==> config.mk <==
export PLATFORM = ihp-sg13g2
export DESIGN_NAME = tl_traffic_street
export DESIGN_NICKNAME = d
export VERILOG_FILES = /design/src/rtl/tl_traffic_model.sv
export SDC_FILE = /design/constraint.sdc
export NUM_CORES = 1
export LEC_CHECK = 0
export BUFFER_PORTS_ARGS = -buffer_cell sg13g2_buf_2
export CAP_MARGIN = 10
export CORE_AREA = 20 20 83 86
export DETAILED_ROUTE_END_ITERATION = 10
export DIE_AREA = 0 0 103 106
export MAX_ROUTING_LAYER = Metal4
export PLACE_DENSITY_LB_ADDON = 0.05
export SYNTH_ARGS = -nofsm -noshare
export SYNTH_HDL_FRONTEND = slang
export SYNTH_SLANG_ARGS = --single-unit
==> constraint.sdc <==
create_clock -name clk -period 2.9 [get_ports clk]
set_clock_uncertainty 0.2 [all_clocks]
set_input_delay 0.87 -clock clk [delete_from_list [all_inputs] [get_ports clk]]
set_output_delay 0.87 -clock clk [all_outputs]
set_load 0.01 [all_outputs]
==> src/rtl/tl_traffic_model.sv <==
// Intersection traffic model: the sensor side of a two-street traffic-light
// controller. It reads the light codes, keeps one car queue per street and
// reports occupancy, departures, overflow and unsafe light combinations.
//
// Light encoding shared by both streets: 2'b00 green, 2'b01 yellow,
// 2'b10 red, 2'b11 illegal.

// One street: car queue counter plus crossing timer.
module tl_traffic_street #(
    parameter int QW         = 4,
    parameter int DEPART_CYC = 2
) (
    input  logic          clk,
    input  logic          reset_n,
    input  logic          i_arr,
    input  logic [1:0]    i_light,
    output logic [QW-1:0] o_q,
    output logic          o_dep,
    output logic          o_ovf
);
    // Timer only needs to reach DEPART_CYC-1; keep at least one bit.
    localparam int            TW      = (DEPART_CYC > 1) ? $clog2(DEPART_CYC) : 1;
    localparam logic [QW-1:0] QMAX    = {QW{1'b1}};
    localparam logic [TW-1:0] T_LAST  = TW'(DEPART_CYC - 1);
    localparam logic [1:0]    L_GREEN = 2'b00;

    logic [QW-1:0] r_q;
    logic [TW-1:0] r_t;
    logic          r_dep;
    logic          r_ovf;

    logic w_green;
    logic w_busy;
    logic w_full;
    logic w_depart;

    assign w_green  = (i_light == L_GREEN);
    assign w_busy   = (r_q != '0);
    assign w_full   = (r_q == QMAX);
    // A car leaves once it has seen DEPART_CYC consecutive green edges.
    assign w_depart = w_green && w_busy && (r_t == T_LAST);

    // Crossing timer: advances on green with a waiting car, otherwise any
    // partial crossing is thrown away.
    always_ff @(posedge clk or negedge reset_n) begin
        if (!reset_n) begin
            r_t <= '0;
        end else if (w_green && w_busy && !w_depart) begin
            r_t <= r_t + 1'b1;
        end else begin
            r_t <= '0;
        end
    end

    // Queue count: arrival and departure in the same edge cancel out, which
    // is also why a full queue does not overflow on a departure edge.
    always_ff @(posedge clk or negedge reset_n) begin
        if (!reset_n) begin
            r_q <= '0;
        end else begin
            case ({i_arr, w_depart})
                2'b10: if (!w_full) r_q <= r_q + 1'b1;
                2'b01: r_q <= r_q - 1'b1;
                default: r_q <= r_q;
            endcase
        end
    end

    // Departure pulse and sticky overflow flag.
    always_ff @(posedge clk or negedge reset_n) begin
        if (!reset_n) begin
            r_dep <= 1'b0;
            r_ovf <= 1'b0;
        end else begin
            r_dep <= w_depart;
            if (i_arr && !w_depart && w_full) begin
                r_ovf <= 1'b1;
            end
        end
    end

    assign o_q   = r_q;
    assign o_dep = r_dep;
    assign o_ovf = r_ovf;
endmodule


==> results.sh, run 1 <==
export IMPL_io_pins=11
export IMPL_cp_required_ns=1.83
export IMPL_arrival_ns=0.56
export IMPL_clk_pin_slew_ns=0.05
export IMPL_sw_frac_of_total_pct=30.03
export IMPL_drv_fanout=0
export IMPL_dp_cells=65
export IMPL_totalWireLength_um=1642
export IMPL_final_hold_violation_count=0
export IMPL_path_depth=1
export IMPL_setup_viol=0
export IMPL_core_sq_um=3774
export IMPL_clkPwrFrac_pct=12.8
export IMPL_final_antenna_net_count=0
export IMPL_dieArea_sq_um=10920
export IMPL_setup_tns_ns=0
export IMPL_drt_iter0_markers=30
export IMPL_port_buffers=10
export IMPL_p_switching_w=0.0001020
export IMPL_path_cells="buf_2"
export IMPL_diodes=0
export IMPL_ys_types=20
export IMPL_final_cells=69
export IMPL_endpoint="o_q[0]"
export IMPL_maxCapViolCount=0
export IMPL_worstSetupStartpointType="flop"
export IMPL_drive_gt1_share_pct=23.19
export IMPL_grt_pass1_vias=433
export IMPL_nets=75
export IMPL_dr_total_vias=417
export IMPL_timing_final_crit_share_pct=56.14
export IMPL_syn_area_per_cell_sq_um=14.35
export IMPL_vias_per_cell=6.043
export IMPL_power_leakage_nw=181.0
export IMPL_critPathCaptureType="output pin"
export IMPL_ir_worst_vdd_uv=1078
export IMPL_reg2reg_from="o_q[2]"
export IMPL_powerDensity_nw_per_um2=375.3
export IMPL_crit_buf_inv=1
export IMPL_worstReg2RegEnd="o_q[0]"
export IMPL_cts_resized=0
export IMPL_fillers=271
export IMPL_dp_hpwl_um=1278
export IMPL_min_period_ns=1.628
export IMPL_insertion_delay_ns=0.15
export IMPL_drtPass1Iterations=4
export IMPL_syn_nets=59
export IMPL_areaGrowthSynthToFinish_pct=16.86
export IMPL_crit_fanout=8
export IMPL_reg2reg_depth=5
export IMPL_r2r_slack_ns=1.75
export IMPL_syn_cell_area_sq_um=774.7
export IMPL_syn_inst=54
export IMPL_worst_pin_slew_ns=0.1804
export IMPL_cts_max_path_buffers=2
export IMPL_numCtsBuffers=3
export IMPL_h_tree_depth=1
export IMPL_grt_max_degree=9
export IMPL_track_usage_pct=3.208
export IMPL_drt_wirelength_per_cell_um=23.80
export IMPL_ys_seq_area_share_pct=44.26
export IMPL_seqPwrFrac_pct=58.2
export IMPL_globalRouteOverflowTotal=0
export IMPL_cp_slowest_cell="dfrbpq_1"
export IMPL_cp_top_family="flip-flops"
export IMPL_hold_buffers=0
export IMPL_relSlewSlack_pct=92.80
export IMPL_fmax_ghz=0.6142
export IMPL_max_stage_delay_ns=0.28
export IMPL_die_x_um=103
export IMPL_critPathKind="flop to output pin"
export IMPL_grt_setup_unrepaired="false"
export IMPL_place_congestion=0.5966
export IMPL_postCtsSetupBuffers=0
export IMPL_antenna_found_initial=0
export IMPL_p_int_w=0.0002376
export IMPL_startpoint="o_q[0]"
export IMPL_hold_class="flop to flop"
export IMPL_pwr_share_comb_pct=29.0
export IMPL_start_util_pct=20.53
export IMPL_drcViolationCount=0
export IMPL_yosysWarnings=1
export IMPL_outcome="complete, no violations"
export IMPL_dieHeight_um=106
export IMPL_cts_sinks=7
export IMPL_synth_seq_cells=7
export IMPL_cts_tree="built"
export IMPL_slew_viol_final=0
export IMPL_tap_cells=0
export IMPL_grt_pass1_wl_um=2642
export IMPL_rows=16
export IMPL_root_buffer="buf_2"
-- metrics by stage --
step                worst slack (ns)  area, sq um  total power (W)  hold slack (ns)  utilization (%)
finish                         1.272        905.4        0.0003398          0.08406            23.99
global route                   1.216        905.4        0.0003675           0.1150            23.99
CTS                            1.258        905.4        0.0003453          0.09073            23.99
detailed placement             1.130        872.7        0.0003009          0.07590            23.13
global placement               1.099        872.7        0.0003077          0.07266            23.13
floorplan                      1.279        774.7        0.0002537          0.08895                -
-- kinds of logic after synthesis --
| group | synth area share (%) |
|---|---|
| buffers and inverters | 3.513 |
| AND/OR/NAND/NOR | 33.96 |
| flip-flops | 44.26 |
| AO/OA/AOI/OAI | 18.26 |
-- sequential cells by signal, summed over array words and instances (netlist names) --
signal / flops
o_dep: 1
o_q: 4
r_t: 1
o_ovf: 1
-- layer usage --
layer / GRT usage, % / vias to the layer above / wire (um)
Metal1: - / 229 / -
Metal5: - / - / 0
Metal2: 5.839 / 188 / 873
Metal3: 3.621 / 0 / 769
Metal4: 0 / 0 / 0
-- worst register-to-register path, stage delays in order (launching register included) --
cell	delay, ns
dfrbpq_1	0.19
buf_1	0.15
or3_1	0.15
nand3_1	0.08
a221oi_1	0.18
o21ai_1	0.09
-- cell usage after synthesis --
cell / count / area [sq um]
nor2_2: 1 / 10.89
nand2_1: 5 / 36.29
nand2b_1: 2 / 18.14
or2_2: 1 / 10.89
dfrbpq_1: 7 / 342.9
o21ai_1: 5 / 45.36
nor2b_1: 1 / 9.072
a21oi_1: 5 / 45.36
a22oi_1: 1 / 10.85
nor2_1: 6 / 43.55
nor3_1: 2 / 18.14
nand3_1: 4 / 36.29
a21o_1: 2 / 25.40
or3_1: 1 / 12.70
nor4_2: 1 / 21.77
nand4_1: 2 / 21.77
and3_1: 1 / 12.70
inv_1: 5 / 27.22
a221oi_1: 1 / 14.52
nor4_1: 1 / 10.89
-- worst min path at each step --
stage	start	to	slack (ns)	cells after the start
final	o_ovf	o_ovf	0.08	1
after global routing	o_ovf	o_ovf	0.11	1
after CTS	o_ovf	o_ovf	0.09	1
after detailed placement	o_ovf	o_ovf	0.08	1
after global placement	o_ovf	o_ovf	0.07	1
after floorplan	o_ovf	o_ovf	0.09	1
-- cell usage in the layout, fill, tap and decap left out, drive strengths merged --
cell,Yosys,layout
or3,1,1
o21ai,5,5
nor2b,1,1
buf,0,14
a21oi,5,5
nor4,2,2
nor3,2,2
nand2b,2,2
a221oi,1,1
a22oi,1,1
nor2,7,7
inv,5,6
and3,1,1
dfrbpq,7,7
a21o,2,2
nand3,4,4
nand2,5,5
or2,1,1
nand4,2,2
-- cell type report --
class                      instances  area, sq um  share of cell area (%)
clock buffer                       3        27.22                   3.006
clock inverter                     1        5.443                  0.6012
inverter                           5        27.22                   3.006
multi-input combinational         42        404.6                   44.69
sequential                         7        342.9                   37.88
timing repair buffer              11        97.98                   10.82
-- power by group through the flow --
stage / registers [W] / clock network, W / logic [W]
floorplan: 0.000204 / 0 / 0.0000495
global placement: 0.000202 / 0 / 0.000106
detailed placement: 0.000200 / 0 / 0.000100
CTS: 0.000199 / 0.0000455 / 0.000101
global route: 0.000203 / 0.0000514 / 0.000113
finish: 0.000198 / 0.0000436 / 0.0000985
Note: power is estimated with default switching activity, not from simulation.
==> inputs of run 2 (changes only) <==
--- a/config.mk
+++ b/config.mk
@@ -5,6 +5,7 @@
 export SDC_FILE = /design/constraint.sdc
 export NUM_CORES = 1
 export LEC_CHECK = 0
+export ABC_AREA = 1
 export BUFFER_PORTS_ARGS = -buffer_cell sg13g2_buf_2
 export CAP_MARGIN = 10
 export CORE_AREA = 20 20 83 86
==> constraint.sdc (replaced) <==
create_clock -name clk -period 1.4 [get_ports clk]
set_clock_uncertainty 0.2 [all_clocks]
set_input_delay 0.42 -clock clk [delete_from_list [all_inputs] [get_ports clk]]
set_output_delay 0.42 -clock clk [all_outputs]
set_load 0.01 [all_outputs]
==> run 2 against run 1 <==
Net effect: sequential power is 110% higher; critical path type is now input port to flop; non-clock buffer count is 5 higher; highest routed layer unchanged; total power is 130% higher; largest power group unchanged; die area stayed put; design area is 5.0% lower; core utilization is 1.2 points lower; critical path depth is 10 higher.
==> results.sh, run 2 <==
export IMPL_worstReg2RegEnd="o_q[0]"
export IMPL_setup_viol=0
export IMPL_ys_flop_type="dfrbpq_1"
export IMPL_ys_types=16
export IMPL_power_leakage_nw=182.8
export IMPL_io_pins=11
export IMPL_final_core_utilization_pct=22.79
export IMPL_critPathKind="input port to flop"
export IMPL_synth_top_cell_by_area="dfrbpq_1"
export IMPL_setup_tns_ns=0
export IMPL_syn_area_per_cell_sq_um=15.24
export IMPL_timing_final_crit_share_pct=92.34
export IMPL_tap_cells=0
export IMPL_path_cells="buf_2 > nor2_2 > nand4_1 > buf_4 > nor2_1 > a21oi_1 > nand2_1 > nand2_1 > nand2_1 > nand2_1 > nand2_1"
export IMPL_max_stage_delay_ns=0.12
export IMPL_vias_per_cell=4.908
export IMPL_drt_iter0_markers=13
export IMPL_crit_buf_inv=2
export IMPL_numCtsBuffers=3
export IMPL_ir_worst_vdd_uv=2046
export IMPL_outcome="complete, no violations"
export IMPL_cp_required_ns=1.24
export IMPL_worstSetupStartpointType="input port"
export IMPL_whs_path_depth=1
export IMPL_areaGrowthSynthToFinish_pct=25.40
export IMPL_dieArea_sq_um=10920
export IMPL_multiInputGateArea_sq_um=303.0
export IMPL_crit_fanout=5
export IMPL_final_antenna_net_count=0
export IMPL_min_from="r_t"
export IMPL_track_usage_pct=2.788
export IMPL_reg2reg_from="o_q[2]"
export IMPL_postCtsSetupBuffers=0
export IMPL_diodes=0
export IMPL_worst_pin_slew_ns=0.2592
export IMPL_fillers=277
export IMPL_grt_pass1_wl_um=2188
export IMPL_hold_path_endpoint="r_t"
export IMPL_use_metal3_pct=3.292
export IMPL_port_buffers=10
export IMPL_clk_pin_slew_ns=0.06
export IMPL_cts_max_path_buffers=2
export IMPL_busiest_layer="Metal2"
export IMPL_grt_use_metal4_pct=0
export IMPL_critPathCaptureType="flop"
export IMPL_syn_nets=50
export IMPL_r2r_slack_ns=0.14
export IMPL_cts_tree="built"
export IMPL_drv_fanout=0
export IMPL_powerDensity_nw_per_um2=908.3
export IMPL_drcViolationCount=0
export IMPL_cts_resized=0
export IMPL_root_buffer="buf_2"
export IMPL_rows=16
export IMPL_min_period_ns=1.293
export IMPL_die_x_um=103
export IMPL_ys_seq_area_share_pct=50.00
export IMPL_h_tree_depth=1
export IMPL_synth_top_cell_area_share_pct=50.00
export IMPL_synth_seq_cells=7
export IMPL_start_util_pct=18.17
export IMPL_core_sq_um=3774
export IMPL_nets=71
export IMPL_ys_top_cells_by_count="dfrbpq_1 (7), nand2_1 (7), inv_1 (6)"
export IMPL_netlist_top_cells_area="dfrbpq_1 (50%), nand2_1 (7.4%), xnor2_1 (6.3%), inv_1 (4.8%), nor2_2 (4.8%)"
export IMPL_grt_max_degree=8
export IMPL_insertion_delay_ns=0.16
export IMPL_drive_gt1_share_pct=30.77
export IMPL_cp_top_family="simple AND/OR/NAND/NOR gates"
export IMPL_relSlewSlack_pct=89.66
export IMPL_antenna_found_initial=0
export IMPL_grtUsagemetal2_pct=4.874
export IMPL_hold_class="flop to flop"
export IMPL_slew_viol_final=0
export IMPL_cp_slowest_cell="nand4_1"
export IMPL_syn_inst=45
export IMPL_syn_cell_area_sq_um=685.8
export IMPL_ff_latch_area_sq_um=342.9
export IMPL_hold_buffers=0
export IMPL_path_common_cell="nand2_1"
export IMPL_fmax_ghz=0.7735
export IMPL_dr_total_vias=319
export IMPL_layout_common_cells="buf_2 (13), inv_1 (7), nand2_1 (7), dfrbpq_1 (7), buf_1 (5)"
export IMPL_yosysWarnings=1
export IMPL_reg2reg_depth=5
export IMPL_cts_sinks=7
export IMPL_place_congestion=0.5769
export IMPL_totalWireLength_um=1363
export IMPL_dieHeight_um=106
export IMPL_place_area_sq_um=827.4
export IMPL_arrival_ns=1.13
export IMPL_grt_setup_unrepaired="false"
export IMPL_final_hold_violation_count=0
export IMPL_final_common_cell="buf_2"
export IMPL_dp_hpwl_um=1123
export IMPL_globalRouteOverflowTotal=0
export IMPL_grt_pass1_vias=372
export IMPL_fin_area_sq_um=860.0
export IMPL_maxCapViolCount=0
export IMPL_drtPass1Iterations=3
export IMPL_drt_wirelength_per_cell_um=20.97
export IMPL_largest_reg_flops=4
## run 2: cell count changes after synthesis, moves of 3 or more
cell / previous run / this run
xnor2_1: 0 / 3
a21oi_1: 5 / 2
o21ai_1: 5 / 2
nor2_1: 6 / 3
## run 2: how the worst max path moves through the flow
stage                     slack, ns     end  cells past startpoint       start
after floorplan                0.03  o_q[2]                      5  i_light[0]
after global placement        -0.04  o_q[0]                      8  i_light[0]
after detailed placement      -0.04  o_q[3]                     11  i_light[0]
after CTS                      0.12  o_q[0]                      5      o_q[2]
after global routing           0.01  o_q[3]                     11  i_light[0]
final                          0.11  o_q[3]                     11  i_light[0]
## run 2: routing by layer
layer	wire, um	vias up	part of all wire (%)
Metal5	0	-	0
Metal4	0	0	0
Metal3	623	0	46
Metal2	740	129	54
Metal1	-	190	-
## run 2: logic make-up (layout without fill, tap and decap cells)
family,after synthesis,after routing,synth area share [%]
AO/OA/AOI/OAI,6,6,8.995
XOR/XNOR,3,3,6.349
buffers and inverters,7,27,5.820
flip-flops,7,7,50.00
AND/OR/NAND/NOR,22,22,28.84
## run 2: through the flow
step	setup slack, ns	std cells	hold slack (ns)	total power (W)
after floorplan	0.02890	45	0.04438	0.0005854
final	0.1072	65	0.08163	0.0007812
after detailed placement	-0.04104	61	0.06647	0.0007004
after global placement	-0.04351	61	0.06546	0.0007058
after global routing	0.01360	65	0.09902	0.0008449
after CTS	0.1167	65	0.08318	0.0007975
## run 2: final cells by class
type	count	area share, %
Sequential cell	7	39.87
Multi-Input combinational cell	31	35.23
Inverter	7	4.641
Timing Repair Buffer	16	16.46
Clock buffer	3	3.165
Clock inverter	1	0.6329
## run 2: power breakdown
part / switching [W] / internal [W] / total, W
clock network: 0.0000507 / 0.0000446 / 0.0000955
logic: 0.000135 / 0.000128 / 0.000263
registers: 0.0000511 / 0.000371 / 0.000422
total: 0.000237 / 0.000544 / 0.000781
==> inputs of run 3 (changes only) <==
==> constraint.sdc (replaced) <==
create_clock -name clk -period 1.2 [get_ports clk]
set_clock_uncertainty 0.2 [all_clocks]
set_input_delay 0.36 -clock clk [delete_from_list [all_inputs] [get_ports clk]]
set_output_delay 0.36 -clock clk [all_outputs]
set_load 0.01 [all_outputs]
==> run 3 against run 2 <==
Net effect: non-clock buffer count increased by 18; core utilization is 6.4 points higher; register-to-register slack got worse by 0.09 ns; critical path depth is the same; cell count increased by 28%; die area unchanged; routed wire length rose by 15%; total power is 39% higher.
==> results.sh, run 3 (synthesis results as in run 2) <==
export IMPL_outcome="complete, no violations"
export IMPL_cts_max_path_buffers=2
export IMPL_tap_cells=0
export IMPL_grt_pass1_wl_um=2577
export IMPL_fillers=273
export IMPL_fin_area_sq_um=1103
export IMPL_rows=16
export IMPL_start_util_pct=18.17
export IMPL_worst_slack_ns=0.01064
export IMPL_drt_wirelength_per_cell_um=18.95
export IMPL_dp_slack_ns=-0.1634
export IMPL_ff_latch_area_sq_um=350.2
export IMPL_min_period_ns=1.189
export IMPL_max_stage_delay_ns=0.13
export IMPL_power_leakage_nw=170.6
export IMPL_place_congestion=0.5920
export IMPL_critPathCaptureType="flop"
export IMPL_totalWireLength_um=1573
export IMPL_port_buffers=10
export IMPL_path_common_cell="nand2_2"
export IMPL_slew_viol_final=0
export IMPL_diodes=0
export IMPL_largest_reg_flops=4
export IMPL_insertion_delay_ns=0.16
export IMPL_multiInputGateArea_sq_um=344.7
export IMPL_dr_total_vias=377
export IMPL_dieArea_sq_um=10920
export IMPL_layout_common_cells="buf_1 (19), buf_2 (14), nand2_2 (7), inv_1 (7)"
export IMPL_place_area_sq_um=938.0
export IMPL_core_sq_um=3774
export IMPL_areaGrowthSynthToFinish_pct=60.85
export IMPL_drt_iter0_markers=14
export IMPL_cp_slowest_cell="nand4_1"
export IMPL_wl_metal4_um=0
export IMPL_io_pins=11
export IMPL_relSlewSlack_pct=94.73
export IMPL_cp_required_ns=1.04
export IMPL_grt_setup_unrepaired="true"
export IMPL_ir_worst_vdd_uv=8205
export IMPL_final_common_cell="buf_1"
export IMPL_cts_tree="built"
export IMPL_hold_buffers=0
export IMPL_setup_tns_ns=0
export IMPL_setup_viol=0
export IMPL_fmax_ghz=0.8408
export IMPL_maxCapViolCount=0
export IMPL_globalRouteOverflowTotal=0
export IMPL_cp_top_family="simple AND/OR/NAND/NOR gates"
export IMPL_grt_max_degree=8
export IMPL_worstSetupStartpointType="input port"
export IMPL_wl_metal3_um=692
export IMPL_vias_per_cell=4.542
export IMPL_grt_pass1_vias=423
export IMPL_h_tree_depth=1
export IMPL_critPathKind="input port to flop"
export IMPL_final_antenna_net_count=0
export IMPL_path_cells="buf_16 > nor2_2 > nand4_1 > buf_4 > nor2_2 > a21oi_2 > nand2_2 > nand2_2 > nand2_2 > nand2_2 > nand2_1"
export IMPL_worst_pin_slew_ns=0.1322
export IMPL_die_x_um=103
export IMPL_root_buffer="buf_2"
export IMPL_timing_final_crit_share_pct=99.11
export IMPL_arrival_ns=1.03
export IMPL_crit_buf_inv=2
export IMPL_crit_fanout=5
export IMPL_track_usage_pct=3.249
export IMPL_numCtsBuffers=3
export IMPL_dieHeight_um=106
export IMPL_antenna_found_initial=0
export IMPL_wl_metal2_um=880
export IMPL_nets=89
export IMPL_drive_gt1_share_pct=44.58
export IMPL_hold_class="flop to flop"
export IMPL_clk_pin_slew_ns=0.04
export IMPL_final_hold_violation_count=0
export IMPL_drtPass1Iterations=3
export IMPL_drcViolationCount=0
export IMPL_drv_fanout=0
export IMPL_cts_sinks=7
export IMPL_powerDensity_nw_per_um2=987.7
export IMPL_dp_hpwl_um=1227
==> run 3: area by class of cell <==
class	count	area share [%]
flip-flops and latches	7	31.74
multi-input cells	31	31.25
repair buffers	34	30.43
inverters	7	3.618
clock buffers	3	2.467
clock inverters	1	0.4934
==> run 3: what timing repair did <==
| item | CTS | global route |
|---|---|---|
| setup endpoints to repair | 3 | 6 |
| pin swaps | 0 | 5 |
| setup buffers | 4 | 1 |
| gates resized for setup | 4 | 14 |
==> run 3: metrics by stage <==
stage / cells / hold slack, ns / utilization, % / total power [W]
detailed placement: 75 / 0.06741 / 24.86 / 0.0008926
global placement: 75 / 0.06667 / 24.86 / 0.0009003
finish: 83 / 0.08392 / 29.23 / 0.001090
global route: 83 / 0.09759 / 29.23 / 0.001179
floorplan: 45 / 0.04438 / - / 0.0006829
CTS: 83 / 0.08820 / 26.68 / 0.001046
==> run 3: per-layer routing <==
metal   share of wire [%]  track usage (%)  up-vias
Metal4                  0                0        0
Metal5                  0                -        -
Metal3                 44            3.588        0
Metal2                 56            6.023      151
Metal1                  -                -      226
==> run 3: worst paths after layout <==
| kind | startpoint | to | slack [ns] | cells after the start |
|---|---|---|---|---|
| max | i_light[0] | o_q[3] | 0.01 | 11 |
| min | o_ovf | o_ovf | 0.08 | 1 |
| max reg2reg | o_q[2] | o_q[1] | 0.05 | 8 |
| min reg2reg | o_ovf | o_ovf | 0.08 | 1 |
| max in group asynchronous | reset_n | o_q[2] | 0.52 | 1 |
| min in group asynchronous | reset_n | o_q[1] | 0.25 | 1 |
==> run 3: report_power, final <==
part	switching (W)	internal (W)	total (W)
sequential	0.0000433	0.000446	0.000489
clock	0.0000574	0.0000519	0.000109
combinational	0.000237	0.000254	0.000491
total	0.000338	0.000751	0.00109
